`src/rtl/pio_irq_ctrl_if.sv`:
```
// Bus bundle between the PIO state machines/host and the shared IRQ flag controller.
// The master drives strobes and enables; the slave returns flags, stalls and the host interrupt.
interface pio_irq_ctrl_if #(
   parameter int unsigned NSM   = 4,
   parameter int unsigned NFLAG = 8
);
   localparam int unsigned IdxW = $clog2(NFLAG);

   logic [NSM-1:0]       sm_restart;
   logic [NSM-1:0]       sm_en;
   logic [NSM*NFLAG-1:0] sm_set;
   logic [NSM*NFLAG-1:0] sm_clr;
   logic [NSM-1:0]       sm_wait_req;
   logic [NSM*IdxW-1:0]  sm_wait_idx;
   logic [NFLAG-1:0]     host_clr;
   logic [NFLAG-1:0]     host_force;
   logic [3:0]           irq_en;
   logic [NFLAG-1:0]     irq_flags;
   logic [NSM-1:0]       sm_stall;
   logic                 irq_out;

   modport master (
      output sm_restart, sm_en, sm_set, sm_clr, sm_wait_req, sm_wait_idx,
      output host_clr, host_force, irq_en,
      input  irq_flags, sm_stall, irq_out
   );

   modport slave (
      input  sm_restart, sm_en, sm_set, sm_clr, sm_wait_req, sm_wait_idx,
      input  host_clr, host_force, irq_en,
      output irq_flags, sm_stall, irq_out
   );
endinterface

```
`src/rtl/pio_irq_ctrl.sv`:
```
// Shared PIO IRQ flag register with per-machine "IRQ WAIT" sequencing.
// Set strobes win over clears; a waiting machine stalls until its flag reads clear.
module pio_irq_ctrl #(
   parameter int unsigned NSM   = 4,
   parameter int unsigned NFLAG = 8
) (
   input logic           clk,
   input logic           reset,
   pio_irq_ctrl_if.slave pio_io
);
   localparam int unsigned IdxW = $clog2(NFLAG);

   typedef enum logic [1:0] {StIdle, StArm, StWait} wait_st_e;

   logic [NFLAG-1:0] set_all, clr_all;
   logic [NFLAG-1:0] flags_d, flags_q;
   logic             irq_d, irq_q;
   logic [NSM-1:0]   stall_d, stall_q;
   logic [NSM-1:0]   busy;
   wait_st_e         st_d [NSM];
   wait_st_e         st_q [NSM];
   logic [IdxW-1:0]  widx_d [NSM];
   logic [IdxW-1:0]  widx_q [NSM];

   always_comb begin
      set_all = pio_io.host_force;
      clr_all = pio_io.host_clr;
      for (int unsigned m = 0; m < NSM; m++) begin
         if (pio_io.sm_en[m]) begin
            set_all = set_all | pio_io.sm_set[m*NFLAG +: NFLAG];
            clr_all = clr_all | pio_io.sm_clr[m*NFLAG +: NFLAG];
         end
      end
      flags_d = (flags_q & ~clr_all) | set_all;
      irq_d   = |(flags_d[3:0] & pio_io.irq_en);
   end

   // A flag re-set in the cycle it reads clear keeps the waiter stalled.
   always_comb begin
      for (int unsigned m = 0; m < NSM; m++) begin
         st_d[m]    = st_q[m];
         widx_d[m]  = widx_q[m];
         stall_d[m] = stall_q[m];
         busy[m]    = flags_q[widx_q[m]] | set_all[widx_q[m]];
         if (pio_io.sm_restart[m]) begin
            st_d[m]    = StIdle;
            stall_d[m] = 1'b0;
         end else begin
            case (st_q[m])
               StIdle: begin
                  if (pio_io.sm_wait_req[m] && pio_io.sm_en[m]) begin
                     widx_d[m]  = pio_io.sm_wait_idx[m*IdxW +: IdxW];
                     st_d[m]    = StArm;
                     stall_d[m] = 1'b1;
                  end
               end
               StArm, StWait: begin
                  if (!busy[m]) begin
                     st_d[m]    = StIdle;
                     stall_d[m] = 1'b0;
                  end else begin
                     st_d[m] = StWait;
                  end
               end
               default: begin
                  st_d[m]    = StIdle;
                  stall_d[m] = 1'b0;
               end
            endcase
         end
      end
   end

   always_ff @(posedge clk) begin
      if (reset) begin
         flags_q <= '0;
         irq_q   <= 1'b0;
         stall_q <= '0;
         for (int unsigned m = 0; m < NSM; m++) begin
            st_q[m]   <= StIdle;
            widx_q[m] <= '0;
         end
      end else begin
         flags_q <= flags_d;
         irq_q   <= irq_d;
         stall_q <= stall_d;
         for (int unsigned m = 0; m < NSM; m++) begin
            st_q[m]   <= st_d[m];
            widx_q[m] <= widx_d[m];
         end
      end
   end

   assign pio_io.irq_flags = flags_q;
   assign pio_io.sm_stall  = stall_q;
   assign pio_io.irq_out   = irq_q;

endmodule

```
`src/flat_wrapper.sv`:
```
// flat-port wrapper written by rule: the top's interface ports become plain ports
module pio_irq_ctrl_flat 
#(
   parameter int unsigned NSM   = 4,
   parameter int unsigned NFLAG = 8
)
  (clk, reset, pio_io_sm_restart, pio_io_sm_en, pio_io_sm_set, pio_io_sm_clr, pio_io_sm_wait_req, pio_io_sm_wait_idx, pio_io_host_clr, pio_io_host_force, pio_io_irq_en, pio_io_irq_flags, pio_io_sm_stall, pio_io_irq_out);
  pio_irq_ctrl_if #(.NSM(NSM), .NFLAG(NFLAG)) pio_io_i ();
  input logic clk;
  input logic reset;
  input wire logic [$bits(pio_io_i.sm_restart)-1:0] pio_io_sm_restart;
  input wire logic [$bits(pio_io_i.sm_en)-1:0] pio_io_sm_en;
  input wire logic [$bits(pio_io_i.sm_set)-1:0] pio_io_sm_set;
  input wire logic [$bits(pio_io_i.sm_clr)-1:0] pio_io_sm_clr;
  input wire logic [$bits(pio_io_i.sm_wait_req)-1:0] pio_io_sm_wait_req;
  input wire logic [$bits(pio_io_i.sm_wait_idx)-1:0] pio_io_sm_wait_idx;
  input wire logic [$bits(pio_io_i.host_clr)-1:0] pio_io_host_clr;
  input wire logic [$bits(pio_io_i.host_force)-1:0] pio_io_host_force;
  input wire logic [$bits(pio_io_i.irq_en)-1:0] pio_io_irq_en;
  output wire logic [$bits(pio_io_i.irq_flags)-1:0] pio_io_irq_flags;
  output wire logic [$bits(pio_io_i.sm_stall)-1:0] pio_io_sm_stall;
  output wire logic [$bits(pio_io_i.irq_out)-1:0] pio_io_irq_out;
  assign pio_io_i.sm_restart = pio_io_sm_restart;
  assign pio_io_i.sm_en = pio_io_sm_en;
  assign pio_io_i.sm_set = pio_io_sm_set;
  assign pio_io_i.sm_clr = pio_io_sm_clr;
  assign pio_io_i.sm_wait_req = pio_io_sm_wait_req;
  assign pio_io_i.sm_wait_idx = pio_io_sm_wait_idx;
  assign pio_io_i.host_clr = pio_io_host_clr;
  assign pio_io_i.host_force = pio_io_host_force;
  assign pio_io_i.irq_en = pio_io_irq_en;
  assign pio_io_irq_flags = pio_io_i.irq_flags;
  assign pio_io_sm_stall = pio_io_i.sm_stall;
  assign pio_io_irq_out = pio_io_i.irq_out;
  pio_irq_ctrl #(.NSM(NSM), .NFLAG(NFLAG)) u_core (.clk(clk), .reset(reset), .pio_io(pio_io_i));
endmodule
```
`config.mk`:
```
export PLATFORM = ihp-sg13g2
export DESIGN_NAME = pio_irq_ctrl_flat
export DESIGN_NICKNAME = d
export VERILOG_FILES = /design/src/rtl/pio_irq_ctrl_if.sv /design/src/rtl/pio_irq_ctrl.sv /design/src/flat_wrapper.sv
export SDC_FILE = /design/constraint.sdc
export NUM_CORES = 1
export LEC_CHECK = 0
export BUFFER_PORTS_ARGS = -buffer_cell sg13g2_buf_2
export CAP_MARGIN = 0
export CORE_MARGIN = 20
export CORE_UTILIZATION = 25
export DETAILED_ROUTE_END_ITERATION = 10
export PLACE_DENSITY_LB_ADDON = 0.25
export SLEW_MARGIN = 10
export SYNTH_ARGS = -nofsm -noshare
export SYNTH_HDL_FRONTEND = slang
export SYNTH_SLANG_ARGS = --single-unit
```
`constraint.sdc`:
```
create_clock -name clk -period 2.5 [get_ports clk]
set_clock_uncertainty 0.15 [all_clocks]
set_input_delay 0.25 -clock clk [delete_from_list [all_inputs] [get_ports clk]]
set_output_delay 0.25 -clock clk [all_outputs]
set_load 0.05 [all_outputs]
```
# Word level (Yosys, flattened, before mapping)
# Memories as Yosys holds them, arrays and structs flattened.
# Index checks and enable logic that the tools add are counted.
# classes
n_eq_ne	16
n_lt_le_gt_ge	4
n_reduce_logical	21
muxes	75
bitwise	24
# ops
cell	count
$or 8x8->8	9
$mux 8	8
$mux 3	16
$mux 2	16
$bmux 1 s3	8
$mux 1	19
$lt 3x4->1 const B	4
$pmux 2 s2	4
$reduce_or 2->1	8
$or 1x1->1	12
$and 8x8->8	1
$eq 2x1->1 const B	4
$eq 2x2->1 const B	4
$logic_not 2->1	4
$ne 2x1->1 const B	4
$ne 2x2->1 const B	4
$not 8->8	1
$pmux 1 s2	4
$reduce_and 2->1	4
$and 4x4->4	1
$logic_and 1x1->1	4
$reduce_or 4->1	1
# totals
out_inout_bits	13
ram_bits	20
ff_bits	13
mem_count	2
# memory_table
memory	depth	width	read_ports	rd_ports_with_merged_regs	wr	line	source
u_core.widx_q	4	3	4	0	4	pio_irq_ctrl.sv:23	logic [IdxW-1:0] widx_q [NSM];
u_core.st_q	4	2	4	0	4	pio_irq_ctrl.sv:21	wait_st_e st_q [NSM];

# Depth between registers and ports, before layout
# Gate-level depths: netlist of the first run.
# depth
depth_word	15
mapped_depth	8
depth_no_buf	6

# Least setup slack after synthesis of the first run
# OpenSTA, ideal clock, no wires.
# synth_timing
path_type	input port to flip-flop
start	input pio_io_sm_en[1]
end	register u_core.stall_q[3] (netlist: u_core.pio_io.sm_stall[3])
setup_time_ns	0.136
t_required_ns	2.214
arrival_ns	1.095
stages	7
setup_slack_ns	1.119
path_cell_list	buf_16 > a22oi_1 > nand4_1 > mux2_1 > or2_1 > a221oi_1 > a221oi_1
# synth_via
elab_chain_cells	10
# synth_rtl
item	line	source
start: declaration	flat_wrapper.sv:12	input wire logic [$bits(pio_io_i.sm_en)-1:0] pio_io_sm_en;
$mux 8 *	pio_irq_ctrl.sv:29	if (pio_io.sm_en[m]) begin
$or 8x8->8	pio_irq_ctrl.sv:30	set_all = set_all | pio_io.sm_set[m*NFLAG +: NFLAG];
$mux 8 *	pio_irq_ctrl.sv:29	
$or 8x8->8	pio_irq_ctrl.sv:30	
$mux 8 *	pio_irq_ctrl.sv:29	
$bmux 1 s3 *	pio_irq_ctrl.sv:44	busy[m] = flags_q[widx_q[m]] | set_all[widx_q[m]];
$mux 1 (not written as such) *	pio_irq_ctrl.sv:44	
$or 1x1->1 *	pio_irq_ctrl.sv:44	
$ne 2x2->1 (no source line) *	--	
$reduce_and 2->1 (no source line) *	--	
end signal: assignment	pio_irq_ctrl.sv:86	stall_q <= stall_d;
end: declaration	pio_irq_ctrl.sv:18	logic [NSM-1:0] stall_d, stall_q;
# Every way passes the cells marked *; elsewhere a longest branch is shown, timed or not. The select of a mux whose other input is x is not followed.
# A chain may end at the register's enable or synchronous reset.

# Final worst setup path of the first run
# layout_timing
start	input pio_io_sm_en[2]
end	register u_core.stall_q[3] (netlist: u_core.pio_io.sm_stall[3])
# layout_via
elab_chain_cells	8
# layout_rtl
item	line
$mux 8 *	pio_irq_ctrl.sv:29
$or 8x8->8	pio_irq_ctrl.sv:30
$mux 8 *	pio_irq_ctrl.sv:29
$bmux 1 s3 *	pio_irq_ctrl.sv:44
$mux 1 (not written as such) *	pio_irq_ctrl.sv:44
$or 1x1->1 *	pio_irq_ctrl.sv:44
$ne 2x2->1 (no source line) *	--
$reduce_and 2->1 (no source line) *	--
# Marked as above.

==> results of run 1 <==
==> final timing paths <==
path                           endpoint  cells past startpoint                       start  slack [ps]
min          u_core.pio_io.irq_flags[6]                      2                       reset          30
min reg2reg   u_core.pio_io.sm_stall[3]                      2   u_core.pio_io.sm_stall[3]         180
max           u_core.pio_io.sm_stall[3]                      8             pio_io_sm_en[2]         960
max reg2reg   u_core.pio_io.sm_stall[3]                      6  u_core.pio_io.irq_flags[0]        1130
==> metal layers <==
layer,global-route usage (%),vias to the layer above
Metal2,14.57,1154
Metal5,0,-
Metal3,10.13,44
Metal4,0,0
Metal1,-,1356
==> repair_timing <==
action,in CTS,in global routing
hold buffers,1,0
endpoints found under the hold margin,1,0
setup endpoints to repair,0,0
==> registers in the layout, indices dropped and copies added (netlist names) <==
signal and cells:
u_core.widx_q 12, u_core.pio_io.irq_flags 8, u_core.st_q 8, u_core.pio_io.sm_stall 4
u_core.pio_io.irq_out 1
==> critical path, delay by kind of cell <==
family / cells / cell delay, ps
mux: 1 / 190
simple gates: 2 / 380
compound gates: 3 / 420
buf+inv: 2 / 250
==> layout make-up <==
type	count	area share, %
flip-flops and latches	33	29.42
clock inverters	7	0.6933
clock buffers	9	2.377
inverters	19	1.882
tie cells	33	4.358
multi-input cells	222	39.25
repair buffers	135	22.02
==> stage by stage <==
step | total power (uW) | instances
after floorplan | 867.2 | 318
final | 1229 | 458
after global placement | 951.5 | 441
after global routing | 1281 | 458
after detailed placement | 953.1 | 441
after CTS | 1236 | 458
==> Yosys cell counts, types with 6 or more instances <==
master	instances
nor2b_1	15
a221oi_1	6
nor4_1	7
a21oi_1	26
nand2_1	43
dfrbpq_1	33
nor3_1	12
or2_1	6
inv_1	19
nand2b_1	13
nor2_1	17
a22oi_1	22
nand4_1	22
==> kinds of logic (layout without fill, tap and decap cells) <==
kind of cell / count (synthesis) / in the layout / synth area share [%]
AO/OA/AOI/OAI: 59 / 59 / 14.79
AND/OR/NAND/NOR: 152 / 152 / 33.15
buffers and inverters: 30 / 170 / 7.911
XOR/XNOR: 4 / 4 / 1.414
other: 1 / 33 / 0.1768
multiplexers: 7 / 7 / 3.182
flip-flops: 33 / 33 / 39.38
==> power by group <==
group          switching [uW]  total (uW)  internal, uW
Sequential               12.3         747           735
Combinational             108         199          91.3
Clock                     141         282           140
Total                     261        1230           967
==> impl_metrics.json, run 1 <==
{
  "setup_tns_ps": 0,
  "path_max_fanout": 8,
  "drv_cap": 0,
  "slowest_stage": "nand4_1",
  "die_area_mm2": 0.02828,
  "setup_violations": 0,
  "globalRouteOverflowTotal": 0,
  "cp_data_arrival_time_ps": 1490,
  "status": "complete, no violations",
  "hold_viol": 0,
  "dp_hpwl_um": 11080,
  "cts_tree": "done",
  "routed-wl-metal3_um": 6076,
  "antenna_left": 0,
  "seq_area_mm2": 0.001617,
  "wl_um": 12830,
  "rsz0062_at_grt": "false",
  "post-route-util_pct": 34.51,
  "antenna_found_initial": 0,
  "layout-drive-gt1-share_pct": 29.04,
  "finalMaxSlewViolations": 0,
  "fmax_mhz": 648.3,
  "drv_fanout": 0,
  "grt_max_degree": 9,
  "p_leak_uw": 0.6674,
  "startpoint_type": "primary input",
  "min_period_ps": 1543,
  "cts_buffer_depth": 2,
  "wl_metal4_um": 255,
  "required_ps": 2450,
  "antenna_cells": 0,
  "syn_avg_cell_area_um2": 14.36,
  "peakVddDrop_v": 0.002715,
  "hp-class": "primary input to flip-flop",
  "rows": 33,
  "wl_per_cell_um": 28.01,
  "yosys_most_used_dff": "dfrbpq_1",
  "area_delta_synth_final_pct": 33.85,
  "highest_layer": "Metal4",
  "die_h_um": 168.2,
  "cts_setup_buffers": 0,
  "cp-end-kind": "flip-flop",
  "layout.nets": 563,
  "slew_headroom_pct": 79.81,
  "clk_pin_slew_ps": 40,
  "initial_utilization_pct": 25.78,
  "max_slew.worst_pin.slew_ps": 506.2,
  "cts.repair.resized": 0,
  "crit_top_cell": "a221oi_1",
  "portBuffers": 122,
  "track_usage_pct": 6.051,
  "synth.distinct_cells": 29,
  "htreeDepth": 3,
  "yosysWarnings": 1,
  "synth_area_leaders": "dfrbpq_1 (39%), nand2_1 (7.6%), nand4_1 (5.8%)",
  "fin_crit_sh_pct": 61.70,
  "fin_ws_ps": 957.4,
  "drtIter0Drc": 142,
  "insertion_delay_ps": 230,
  "mostFrequentLayoutCells": "buf_2 (122), nand2_1 (43), dfrbpq_1 (33), tiehi (33)",
  "synth.cell_area_mm2": 0.004106,
  "routedLengthmetal2_um": 6494,
  "max_stage_delay_ps": 280,
  "hold_ws_ps": 26.64,
  "vias": 2554,
  "grt_pass1_vias": 2678,
  "ys_seq_elements": 33,
  "dp_slack_ps": 724.2,
  "grt_pass1_wl_um": 18650,
  "nWellTaps": 0,
  "mostFrequentLayoutCell": "buf_2",
  "crit_type": "primary input to flip-flop",
  "fill_cells": 1088,
  "netlist_instances": 286,
  "ys_seq_area_share_pct": 39.38,
  "cts_root_buf": "buf_4",
  "ios": 123,
  "core_area_mm2": 0.01593,
  "cts_num_sinks": 33,
  "cts_buffers": 9,
  "dr.pass1.iters": 4,
  "gp_congestion": 0.5944,
  "crit_chain": "buf_2 -> buf_1 -> a21oi_1 -> nand4_1 -> mux2_1 -> and4_1 -> a221oi_1 -> a221oi_1",
  "pwr_density_cell_mw_per_mm2": 223.6,
  "route.detailed.drc": 0,
  "place_area_mm2": 0.005311,
  "via_per_inst": 5.576,
  "synth_top_area_share_pct": 39.38,
  "die_w_um": 168.2,
  "finalInstanceArea_mm2": 0.005496,
  "multi_input_area_mm2": 0.002157,
  "synth_top_cell_by_area": "dfrbpq_1"
}
No activity file was read; power rests on OpenSTA's default activity.
==> run 2, diff against run 1 <==
clock period = 1.3 ns   (was 2.5 ns; I/O delays follow)
==> impl_metrics.json, run 2 (synthesis results as in run 1) <==
{
  "max_stage_delay_ps": 190,
  "dr.pass1.iters": 4,
  "htreeDepth": 3,
  "routed-wl-metal3_um": 6306,
  "status": "complete, no violations",
  "cts_num_sinks": 33,
  "cp_num_buf_inv": 3,
  "drv_fanout": 0,
  "cp-end-kind": "flip-flop",
  "route.detailed.drc": 0,
  "slowest_stage": "dfrbpq_2",
  "largest_register_ffs": 12,
  "post-route-util_pct": 40.74,
  "highest_layer": "Metal4",
  "drv_cap": 0,
  "antenna_cells": 0,
  "multi_input_area_mm2": 0.002175,
  "min_period_ps": 1295,
  "crit_type": "flip-flop to flip-flop",
  "area_delta_synth_final_pct": 58.02,
  "via_per_inst": 5.225,
  "startpoint_type": "flip-flop",
  "hp-class": "primary input to flip-flop",
  "peakVddDrop_v": 0.003443,
  "setup_violations": 0,
  "routedLengthmetal2_um": 6926,
  "slew_headroom_pct": 92.67,
  "dp_hpwl_um": 11550,
  "layout-drive-gt1-share_pct": 28.52,
  "vias": 2858,
  "critPathTopFamily": "buffers and inverters",
  "mostFrequentLayoutCells": "buf_2 (127), buf_1 (66), nand2_1 (43)",
  "insertion_delay_ps": 230,
  "wl_per_cell_um": 25.20,
  "crit_chain": "inv_2 -> nand4_1 -> buf_8 -> mux2_2 -> nor2b_2 -> o21ai_1 -> buf_1 -> nor3_2",
  "die_h_um": 168.2,
  "clk_pin_slew_ps": 40,
  "wl_metal4_um": 554,
  "globalRouteOverflowTotal": 0,
  "grt_pass1_wl_um": 20350,
  "layout.nets": 652,
  "hold_viol": 0,
  "antenna_found_initial": 0,
  "seq_area_mm2": 0.001624,
  "cp_data_arrival_time_ps": 1260,
  "path_max_fanout": 4,
  "cts_root_buf": "buf_4",
  "max_flop_register": "u_core.widx_q",
  "cts_buffers": 9,
  "p_leak_uw": 0.6138,
  "fill_cells": 1081,
  "max_slew.worst_pin.slew_ps": 183.9,
  "rsz0062_at_grt": "true",
  "ios": 123,
  "grt_max_degree": 9,
  "initial_utilization_pct": 25.78,
  "setup_tns_ps": 0,
  "fmax_mhz": 772.1,
  "grt_pass1_vias": 3041,
  "die_area_mm2": 0.02828,
  "drtIter0Drc": 125,
  "rows": 33,
  "required_ps": 1260,
  "antenna_left": 0,
  "cts_buffer_depth": 2,
  "portBuffers": 122,
  "nWellTaps": 0,
  "pwr_density_cell_mw_per_mm2": 381.2,
  "track_usage_pct": 6.527,
  "gp_congestion": 0.5978,
  "fin_crit_sh_pct": 99.63,
  "die_w_um": 168.2,
  "core_area_mm2": 0.01593,
  "mostFrequentLayoutCell": "buf_2",
  "wl_um": 13790,
  "cts_tree": "done",
  "finalMaxSlewViolations": 0
}
[run 2: cell count changes in the layout (fill, tap and decap cells not counted), sizes merged]
cell,change
buf,+66
dlygate4sd3,+23
[run 2: per-stage QoR]
step	instances	instance area, um^2	hold slack (ps)	total power, uW	setup slack [ps]
2_1_floorplan	318	4338	38.14	1668	10.08
3_3_place_gp	495	5806	124.6	1885	-210.0
3_5_place_dp	495	5806	124.9	1890	-214.0
4_1_cts	542	6432	25.56	2481	-5.217
5_1_grt	547	6488	43.71	2585	-103.1
6_report	547	6488	48.50	2473	4.800
[run 2: final timing paths]
kind,from,to,slack (ps),cells after the start
setup / recovery,u_core.pio_io.irq_flags[2],u_core.st_q[0][1],5,8
setup reg to reg,u_core.pio_io.irq_flags[2],u_core.st_q[0][1],5,8
hold reg to reg,u_core.pio_io.sm_stall[3],u_core.pio_io.sm_stall[3],180,2
hold / removal,pio_io_sm_wait_req[1],u_core.pio_io.sm_stall[1],50,4
[run 2: worst min-delay path, delay by kind of cell]
family	cells	cell delay, ps
AND/OR/NAND/NOR	2	130
AO/OA/AOI/OAI	1	70
buffers and inverters	1	60
[run 2: what timing repair did]
action	4_1_cts	5_1_grt
hold buffers	25	0
hold endpoints to repair	23	0
setup buffers	6	6
resized for setup	2	10
pin swaps	2	15
setup endpoints to repair	1	10
[run 2: per-layer routing]
| layer | up-vias | track usage [%] |
|---|---|---|
| Metal5 | - | 0 |
| Metal4 | 0 | 0.08061 |
| Metal3 | 64 | 10.83 |
| Metal2 | 1252 | 15.77 |
| Metal1 | 1542 | - |
[run 2: layout make-up]
| class | instances | area share (%) |
|---|---|---|
| multi-input combinational | 222 | 33.53 |
| timing repair buffer | 224 | 33.45 |
| sequential | 33 | 25.03 |
| tie | 33 | 3.691 |
| clock buffer | 9 | 2.013 |
| inverter | 19 | 1.706 |
| clock inverter | 7 | 0.5872 |
[run 2: report_power, final]
part	total, uW	switching (uW)	internal (uW)
clock network	535	265	270
logic	497	237	261
registers	1440	23.9	1420
total	2470	525	1950
==> run 3, diff against run 2 <==
RECOVER_POWER = 50   (was default)
==> impl_metrics.json, run 3 (synthesis results as in run 1) <==
{
  "cts_root_buf": "buf_4",
  "routedLengthmetal2_um": 6899,
  "die_w_um": 168.2,
  "rsz0062_at_grt": "true",
  "initial_utilization_pct": 25.78,
  "startpoint_type": "flip-flop",
  "drv_cap": 0,
  "reg2regPathDepth": 8,
  "finalMaxSlewViolations": 0,
  "via_per_inst": 5.269,
  "route.detailed.drc": 0,
  "antenna_left": 0,
  "max_flop_register": "u_core.widx_q",
  "fin_ws_ps": -0.2536,
  "rows": 33,
  "mostFrequentLayoutCell": "buf_2",
  "grt_max_degree": 9,
  "core_area_mm2": 0.01593,
  "drtIter0Drc": 134,
  "portBuffers": 122,
  "ios": 123,
  "track_usage_pct": 6.527,
  "antenna_cells": 0,
  "die_area_mm2": 0.02828,
  "fill_cells": 1090,
  "post-route-util_pct": 40.57,
  "globalRouteOverflowTotal": 0,
  "area_delta_synth_final_pct": 57.36,
  "crit_type": "flip-flop to flip-flop",
  "hold_viol": 0,
  "layout-drive-gt1-share_pct": 25.78,
  "gp_congestion": 0.5978,
  "worstHoldStart": "pio_io_sm_wait_req[1]",
  "grt_pass1_vias": 3041,
  "grt_pass1_wl_um": 20350,
  "cts_buffers": 9,
  "setup_tns_ps": -0.2536,
  "cp-end-kind": "flip-flop",
  "wl_metal4_um": 543,
  "multi_input_area_mm2": 0.002175,
  "cts_num_sinks": 33,
  "nWellTaps": 0,
  "path_max_fanout": 4,
  "antenna_found_initial": 0,
  "htreeDepth": 3,
  "clk_pin_slew_ps": 40,
  "fin_crit_sh_pct": 100.0,
  "slew_headroom_pct": 89.94,
  "regToRegEndpoint": "u_core.st_q[0][1]",
  "wl_per_cell_um": 25.18,
  "cts_buffer_depth": 2,
  "reg2reg_from": "u_core.pio_io.irq_flags[2]",
  "holdPathEnd": "u_core.pio_io.sm_stall[1]",
  "vias": 2882,
  "r2r_slack_ps": -0.3,
  "seq_area_mm2": 0.001624,
  "wl_um": 13780,
  "drv_fanout": 0,
  "largest_register_ffs": 12,
  "p_leak_uw": 0.6134,
  "layout.nets": 652,
  "insertion_delay_ps": 230,
  "dr.pass1.iters": 4,
  "status": "finished, violations left",
  "dp_hpwl_um": 11550,
  "violations": "setup timing",
  "holdPathStages": 4,
  "fmax_mhz": 769.1,
  "cts_tree": "done",
  "hp-class": "primary input to flip-flop",
  "setup_violations": 1,
  "cp_data_arrival_time_ps": 1260,
  "required_ps": 1260,
  "pwr_density_cell_mw_per_mm2": 381.5,
  "min_period_ps": 1300,
  "max_slew.worst_pin.slew_ps": 252.2,
  "peakVddDrop_v": 0.003443,
  "routed-wl-metal3_um": 6332,
  "die_h_um": 168.2,
  "mostFrequentLayoutCells": "buf_2 (112), buf_1 (81), nand2_1 (43)"
}
run 3: power breakdown:
part | total [uW] | internal [uW] | switching [uW]
combinational | 491 | 254 | 236
sequential | 1440 | 1420 | 23.6
clock | 534 | 270 | 264
total | 2470 | 1940 | 524
run 3: routing by layer:
metal   share of wire (%)  track usage [%]
Metal5                  0                0
Metal3                 46            10.83
Metal2                 50            15.77
Metal4                3.9          0.08061
run 3: through the flow:
| stage | worst slack, ps | cells | total power, uW | cell area, um^2 | hold slack [ps] |
|---|---|---|---|---|---|
| after floorplan | 10.08 | 318 | 1668 | 4338 | 38.14 |
| after global placement | -210.0 | 495 | 1885 | 5806 | 124.6 |
| after detailed placement | -214.0 | 495 | 1890 | 5806 | 124.9 |
| after CTS | -5.217 | 542 | 2481 | 6432 | 25.56 |
| after global routing | -103.1 | 547 | 2578 | 6461 | 43.74 |
| final | -0.2536 | 547 | 2465 | 6461 | 48.48 |
run 3: worst max path at each step:
stage                                          start                         to  cells after the start
after detailed placement             pio_io_sm_en[0]  u_core.pio_io.sm_stall[0]                      8
after floorplan           u_core.pio_io.irq_flags[0]  u_core.pio_io.sm_stall[3]                      6
final                     u_core.pio_io.irq_flags[2]          u_core.st_q[0][1]                      8
after CTS                 u_core.pio_io.irq_flags[2]  u_core.pio_io.sm_stall[0]                      7
after global placement               pio_io_sm_en[0]  u_core.pio_io.sm_stall[0]                      8
after global routing      u_core.pio_io.irq_flags[2]          u_core.st_q[0][1]                      8
run 3: area by class of cell:
class	instances	share of cell area (%)
clock inverter	7	0.5897
multi-input combinational	222	33.67
tie	33	3.707
sequential	33	25.13
inverter	19	1.713
clock buffer	9	2.022
timing repair buffer	224	33.16
run 3: critical path, stage by stage (launching register included):
cell      delay [ps]
dfrbpq_2         190
inv_2             30
nand4_1          150
buf_8            130
mux2_2           130
nor2b_2           90
o21ai_1          160
buf_1            120
nor3_2            30
run 3: repair_timing:
item / CTS / global route
resized for setup: 2 / 10
hold endpoints to repair: 23 / 0
endpoints found under the setup margin: 1 / 10
hold buffers: 25 / 0
setup buffers: 6 / 6
pin swaps: 2 / 15
